===== src/rtl/uart_pkg.sv =====
// Shared UART definitions: FSM state encoding, frame-length and counter-width
// helpers. Used by the transmitter and intended for a future receiver.
package uart_pkg;

  // Encoding is fixed (exported on the debug port); 5..7 are illegal.
  typedef enum logic [2:0] {
    IDLE   = 3'd0,
    START  = 3'd1,
    DATA   = 3'd2,
    PARITY = 3'd3,
    STOP   = 3'd4
  } state_t;

  // Bits per frame: start + data + optional parity + stop.
  function automatic int frame_len(input int data_bits, input int stop_bits,
                                   input int parity_bits);
    return 1 + data_bits + parity_bits + stop_bits;
  endfunction

  // Width of a counter that runs 0..n-1 (at least one bit).
  function automatic int cnt_width(input int n);
    return (n <= 2) ? 1 : $clog2(n);
  endfunction

endpackage


===== src/rtl/uart_baud_gen.sv =====
// Baud generator: counts 0..CLK_DIV-1 while enabled and pulses bit_tick on the
// last count, then wraps, so bit boundaries never drift across a frame.
module uart_baud_gen
  import uart_pkg::*;
#(
  parameter int CLK_DIV = 868
) (
  input  logic clk,
  input  logic rst,
  input  logic clear,
  input  logic enable,
  output logic bit_tick
);

  localparam int W = cnt_width(CLK_DIV);
  localparam logic [W-1:0] LAST = W'(CLK_DIV - 1);

  logic [W-1:0] cnt;

  assign bit_tick = enable && (cnt == LAST);

  // Count clocks within the current bit; clear restarts the bit on accept.
  // NOTE: sequential state uses non-blocking assignments so every register
  // samples pre-edge values regardless of statement order.
  always_ff @(posedge clk) begin
    if (rst || clear) begin
      cnt <= '0;
    end else if (enable) begin
      cnt <= bit_tick ? '0 : cnt + 1'b1;
    end
  end

endmodule


===== src/rtl/uart_tx_param.sv =====
// Parametrised UART transmitter: start bit, DATA_BITS data bits LSB-first,
// optional parity bit, STOP_BITS stop bits. One word per valid/ready handshake.
// Optional parity is compiled in by defining UART_TX_PARITY_EN.
module uart_tx_param
  import uart_pkg::*;
#(
  parameter int CLK_DIV    = 868,
  parameter int DATA_BITS  = 8,
  parameter int STOP_BITS  = 1,
  parameter int PARITY_ODD = 0
) (
  input  logic                 clk,
  input  logic                 rst,
  input  logic [DATA_BITS-1:0] tx_data,
  input  logic                 tx_valid,
  output logic                 tx_ready,
  output logic                 tx,
  output logic                 busy,
  output logic                 tx_done,
  output logic [2:0]           state
);

  if (CLK_DIV < 2 || CLK_DIV > 65535) begin : g_bad_clk_div
    $error("uart_tx_param: CLK_DIV must be 2..65535");
  end
  if (DATA_BITS < 5 || DATA_BITS > 9) begin : g_bad_data_bits
    $error("uart_tx_param: DATA_BITS must be 5..9");
  end
  if (STOP_BITS != 1 && STOP_BITS != 2) begin : g_bad_stop_bits
    $error("uart_tx_param: STOP_BITS must be 1 or 2");
  end
  if (PARITY_ODD != 0 && PARITY_ODD != 1) begin : g_bad_parity_odd
    $error("uart_tx_param: PARITY_ODD must be 0 or 1");
  end

  localparam logic [3:0] LAST_DATA = 4'(DATA_BITS - 1);
  localparam logic [3:0] LAST_STOP = 4'(STOP_BITS - 1);

  state_t               state_q, state_d;
  logic                 tx_d, done_d;
  logic [DATA_BITS-1:0] shreg_q, shreg_d;
  logic [3:0]           idx_q, idx_d;
  logic                 bit_tick;
`ifdef UART_TX_PARITY_EN
  logic                 par_q, par_d;
`endif

  assign tx_ready = (state_q == IDLE);
  assign busy     = ~tx_ready;
  assign state    = state_q;

  uart_baud_gen #(.CLK_DIV(CLK_DIV)) u_baud (
    .clk      (clk),
    .rst      (rst),
    .clear    (tx_valid && tx_ready),
    .enable   (busy),
    .bit_tick (bit_tick)
  );

  // Next-state, next-bit and shift logic; everything advances on bit_tick.
  // NOTE: every output gets a default first so no path can infer a latch.
  always_comb begin
    state_d = state_q;
    tx_d    = tx;
    shreg_d = shreg_q;
    idx_d   = idx_q;
    done_d  = 1'b0;
`ifdef UART_TX_PARITY_EN
    par_d   = par_q;
`endif
    case (state_q)
      IDLE: begin
        tx_d = 1'b1;
        if (tx_valid) begin
          state_d = START;
          tx_d    = 1'b0;
          shreg_d = tx_data;
          idx_d   = '0;
`ifdef UART_TX_PARITY_EN
          par_d   = ^tx_data ^ PARITY_ODD[0];
`endif
        end
      end
      START: begin
        if (bit_tick) begin
          state_d = DATA;
          tx_d    = shreg_q[0];
          shreg_d = shreg_q >> 1;
        end
      end
      DATA: begin
        if (bit_tick) begin
          if (idx_q == LAST_DATA) begin
            idx_d   = '0;
`ifdef UART_TX_PARITY_EN
            state_d = PARITY;
            tx_d    = par_q;
`else
            state_d = STOP;
            tx_d    = 1'b1;
`endif
          end else begin
            tx_d    = shreg_q[0];
            shreg_d = shreg_q >> 1;
            idx_d   = idx_q + 4'd1;
          end
        end
      end
`ifdef UART_TX_PARITY_EN
      PARITY: begin
        if (bit_tick) begin
          state_d = STOP;
          tx_d    = 1'b1;
          idx_d   = '0;
        end
      end
`endif
      STOP: begin
        tx_d = 1'b1;
        if (bit_tick) begin
          if (idx_q == LAST_STOP) begin
            state_d = IDLE;
            done_d  = 1'b1;
            idx_d   = '0;
          end else begin
            idx_d = idx_q + 4'd1;
          end
        end
      end
      default: begin
        state_d = IDLE;
        tx_d    = 1'b1;
      end
    endcase
  end

  // State, line and datapath registers with synchronous reset.
  always_ff @(posedge clk) begin
    if (rst) begin
      state_q <= IDLE;
      tx      <= 1'b1;
      tx_done <= 1'b0;
      shreg_q <= '0;
      idx_q   <= '0;
`ifdef UART_TX_PARITY_EN
      par_q   <= 1'b0;
`endif
    end else begin
      state_q <= state_d;
      tx      <= tx_d;
      tx_done <= done_d;
      shreg_q <= shreg_d;
      idx_q   <= idx_d;
`ifdef UART_TX_PARITY_EN
      par_q   <= par_d;
`endif
    end
  end

endmodule


===== config.mk =====
export PLATFORM = asap7
export DESIGN_NAME = uart_tx_param
export DESIGN_NICKNAME = d
export VERILOG_FILES = /design/src/rtl/uart_pkg.sv /design/src/rtl/uart_baud_gen.sv /design/src/rtl/uart_tx_param.sv
export SDC_FILE = /design/constraint.sdc
export NUM_CORES = 1
export LEC_CHECK = 0
export ABC_AREA = 1
export CORE_MARGIN = 2.5
export CORE_UTILIZATION = 35
export CORNER = BC
export DETAILED_ROUTE_END_ITERATION = 10
export DONT_BUFFER_PORTS = 1
export GPL_TIMING_DRIVEN = 0
export HOLD_SLACK_MARGIN = 12.0
export PLACE_DENSITY_LB_ADDON = 0.15
export RECOVER_POWER = 50
export SETUP_SLACK_MARGIN = 15.0
export SLEW_MARGIN = 20
export SYNTH_ARGS = -nofsm -noshare
export SYNTH_HDL_FRONTEND = slang
export SYNTH_SLANG_ARGS = --single-unit

===== constraint.sdc =====
# times in ps, capacitances in fF
create_clock -name clk -period 355 [get_ports clk]
set_input_delay 71 -clock clk [delete_from_list [all_inputs] [get_ports clk]]
set_output_delay 71 -clock clk [all_outputs]
set_load 0.5 [all_outputs]

==> Implementation_results.wiki <==
{| class="wikitable"
! Metric !! Value
|-
| Status || finished, final reports clean
|-
| Commonest cells after routing, fill and taps aside || 41 x INVx1_ASAP7_75t_R, 31 x OAI21x1_ASAP7_75t_R, 27 x DFFHQNx1_ASAP7_75t_R, 26 x NAND2x1_ASAP7_75t_R, 23 x AOI21x1_ASAP7_75t_R
|-
| Period utilisation layout || 65.4%
|-
| 1st-iter DRT viols || 38
|-
| Setup TNS after final layout || 0 ps
|-
| Static leakage || 17.3 nW
|-
| Post-placement setup slack || about 140 ps
|-
| Destination of the worst register-to-register timing path || tx$_SDFFE_PP1P_
|-
| Core Rows || 32
|-
| Die span in x || 14.0 um
|-
| Final WL || 527 um
|-
| CTS Root Buffer Type || BUFx2_ASAP7_75t_R
|-
| Final Hold Viols || 0
|-
| Final Worst Setup Slack || 123 ps
|-
| Number of buffers on the longest clock path || 2
|-
| Number of buffers inserted to repair setup after CTS || 0
|-
| Antenna Violating Nets Remaining || 0
|-
| Number of instances in the synthesized netlist || 240
|-
| Total Die Area || 197 sq um
|-
| Total number of yosys warnings || 1
|-
| Sequential-to-total area share from yosys stat || a little over a quarter
|-
| Crit path capture || tx$_SDFFE_PP1P_
|-
| Number of cells on the critical path || 8
|-
| Pin count of the biggest net entering global routing || 16
|-
| Layout cell share with drive strength beyond 1 || 12.3%
|-
| Average vias per placed instance || 5.91
|-
| Reg-to-reg startpoint || state[1]$_SDFFE_PP0P_
|-
| Global route total overflow || 0
|-
| Area added between synthesis and finish || 6.36%
|-
| Detailed-route wire length per cell || 1.71 um
|-
| Number of distinct library cells after synthesis || 28
|-
| Max_slew headroom || 72.0%
|-
| Vias || approximately 1800
|-
| Setup repair after global routing missed its margin || no
|-
| Synth Net Count || ~250
|-
| Critical Path Sink Type || flip-flop
|-
| Routability congestion estimate from global placement || 0.546
|-
| Cell family contributing the most delay on the critical path || compound AO/OA/AOI/OAI gates
|-
| Number of antenna diodes || 0
|-
| Detailed placer's ending HPWL || 418 um
|-
| Nature of the critical path startpoint || flip-flop
|-
| Fin nets || between 200 and 300
|-
| Detailed-route DRC error count || 0
|-
| Synth top area cells || DFFHQNx1_ASAP7_75t_R 27%, OAI21x1_ASAP7_75t_R 13%, NAND3x1_ASAP7_75t_R 9.5%
|-
| Worst setup path startpoint || state[1]$_SDFFE_PP0P_
|-
| Worst IR drop on VDD || 2.19 mV
|-
| Total buffers and inverters traversed by the critical path || 3
|-
| CTS buffer count || 3
|-
| Endpoint required time on the critical path || roughly 380 ps
|-
| FMAX || 4310 MHz
|-
| Core area || around 77 sq um
|-
| Total Routing Usage GR || 3.40%
|-
| Global-route wire length before repair || 876 um
|-
| Worst r2r path cells || 8
|-
| Pre-Repair DR Iteration Count || 4
|-
| Clock-pin slew on the worst setup and hold paths || 36 ps
|-
| Most common cell after layout, fill and taps aside || INVx1_ASAP7_75t_R
|-
| Post-synthesis instance area || 28.6 sq um
|-
| Final setup skew || between 3 and 4 ps
|-
| CP max stage cell || DFFHQNx1_ASAP7_75t_R
|-
| Starting Density || between 30% and 40%
|-
| TritonCTS clock tree || built
|-
| Skew-Pair Late Insertion Delay || 39 ps
|-
| Critical-path cell list || BUFx2 > INVx1 > NAND2x2 > OAI21x1 > OAI21x1 > BUFx6f > OAI21x1 > NAND3x1
|-
| Final setup viols || 0
|-
| Worst reg2reg setup slack || 123 ps
|-
| Vertical extent of the die || 14.0 um
|-
| Number of max-cap violations || 0
|-
| Number of hold buffers added after cts || 0
|-
| Vias in the first global route || between 1500 and 2000
|-
| Min-delay worst type || in -> reg
|-
| Time the final worst path needs with I/O delays and setup || 232 ps
|-
| Transition time at the pin with the least slew margin || 89.7 ps
|-
| Largest area contributor in the netlist || DFFHQNx1_ASAP7_75t_R
|-
| Count of buffers from port buffering || 0
|-
| Number of H-tree branching levels || 1
|-
| Power per Cell Area || 10100 nW/um^2
|-
| CP arrival || 260 ps
|-
| Total of cells resized after clock tree synthesis || 0
|-
| Post-synthesis average cell area || 0.119 sq um
|-
| Most frequent CP cell || OAI21x1_ASAP7_75t_R
|-
| Top-Level Pins || 18
|-
| Largest incremental delay on the critical path || between 40 and 50 ps
|-
| Total clock sinks || 27
|-
| Share of Yosys cell area claimed by the top area cell type || 27.5%
|-
| Kind of critical path || reg -> reg
|-
| Yosys reg bits || 27
|-
| Number of pins exceeding their max-slew limit in the final report || 0
|-
| Maximum fanout count along the critical path || 10
|}
-- metal layers --
| metal | vias to the layer above | part of all wire [%] | GRT usage [%] | routed length (um) |
|---|---|---|---|---|
| M4 | 10 | 7.0 | 1.40 | 37 |
| M7 | - | 0 | 0 | 0 |
| M2 | 979 | 45 | 8.00 | 239 |
| M6 | 0 | 0 | 0 | 0 |
| M3 | 44 | 45 | 6.32 | 239 |
| M1 | 785 | - | - | - |
| M5 | 2 | 2.1 | 0.817 | 11 |
-- logic make-up (layout without fill, tap and decap cells) --
family | Yosys count | count (layout) | share of synthesized area [%]
and+or+nand+nor | 89 | 89 | 33.8
AOI/OAI and AO/OA | 70 | 70 | 27.6
buffers and inverters | 53 | 57 | 10.5
DFF | 27 | 27 | 27.5
xor gates and xnor gates | 1 | 1 | 0.560
-- worst min-delay path by stage --
stage               slack (ps)                        from  cells after the start                    endpoint
global placement            45  u_baud.cnt[8]$_SDFFE_PP0N_                      2  u_baud.cnt[9]$_SDFFE_PP0N_
global route                34                    tx_valid                      2       state[0]$_SDFFE_PP0P_
floorplan                   44  u_baud.cnt[8]$_SDFFE_PP0N_                      2  u_baud.cnt[9]$_SDFFE_PP0N_
finish                      35                    tx_valid                      2       state[0]$_SDFFE_PP0P_
detailed placement          45  u_baud.cnt[8]$_SDFFE_PP0N_                      2  u_baud.cnt[9]$_SDFFE_PP0N_
CTS                         34                    tx_valid                      2       state[0]$_SDFFE_PP0P_
-- where the power goes --
part	switching (W)	internal (W)	leakage, nW	total [W]
clock	0.0000375	0.0000310	0.359	0.0000685
sequential	0.00000488	0.000127	4.41	0.000132
combinational	0.0000723	0.0000341	12.5	0.000106
total	0.000115	0.000192	17.3	0.000307
-- synthesized netlist by cell type --
cell type             number
AND2x2_ASAP7_75t_R         7
AND2x4_ASAP7_75t_R         1
AND3x1_ASAP7_75t_R         8
AND4x1_ASAP7_75t_R         3
AO21x1_ASAP7_75t_R        11
AOI211x1_ASAP7_75t_R       2
AOI21x1_ASAP7_75t_R       23
BUFx2_ASAP7_75t_R          7
BUFx3_ASAP7_75t_R          1
BUFx4f_ASAP7_75t_R         1
BUFx6f_ASAP7_75t_R         3
DFFHQNx1_ASAP7_75t_R      27
INVx1_ASAP7_75t_R         39
INVx2_ASAP7_75t_R          1
INVx4_ASAP7_75t_R          1
NAND2x1_ASAP7_75t_R       25
NAND2x2_ASAP7_75t_R        2
NAND3x1_ASAP7_75t_R       17
NAND3x2_ASAP7_75t_R        1
NOR2x1_ASAP7_75t_R        18
NOR2x2_ASAP7_75t_R         1
NOR3x1_ASAP7_75t_R         2
OA21x2_ASAP7_75t_R         3
OAI21x1_ASAP7_75t_R       31
OR2x2_ASAP7_75t_R          1
OR3x1_ASAP7_75t_R          1
OR4x1_ASAP7_75t_R          2
XOR2x2_ASAP7_75t_R         1
-- registers in the layout, summed over array words and instances (netlist names) --
signal	cells
state	3
u_baud.cnt	10
tx	1
shreg_q	8
tx_done	1
idx_q	4
-- area by class of cell --
cell class	count	area [sq um]
multi-input cells	160	17.5
well taps	64	1.87
flip-flops and latches	27	7.87
fillers	429	47.0
inverters	41	1.79
clock buffers	4	0.452
plain buffers	12	0.962
-- metrics by stage --
stage               total power (W)  cells  util (%)  hold WS (ps)  cell area (sq um)
global placement           0.000249    304      39.4          45.1               30.5
detailed placement         0.000248    304      39.4          44.9               30.5
CTS                        0.000315    308      40.0          33.6               31.0
finish                     0.000307    308      39.3          35.1               30.5
floorplan                  0.000237    240         -          43.5               28.6
global route               0.000319    308      39.3          34.4               30.5
(Power assumes the default switching activity.)
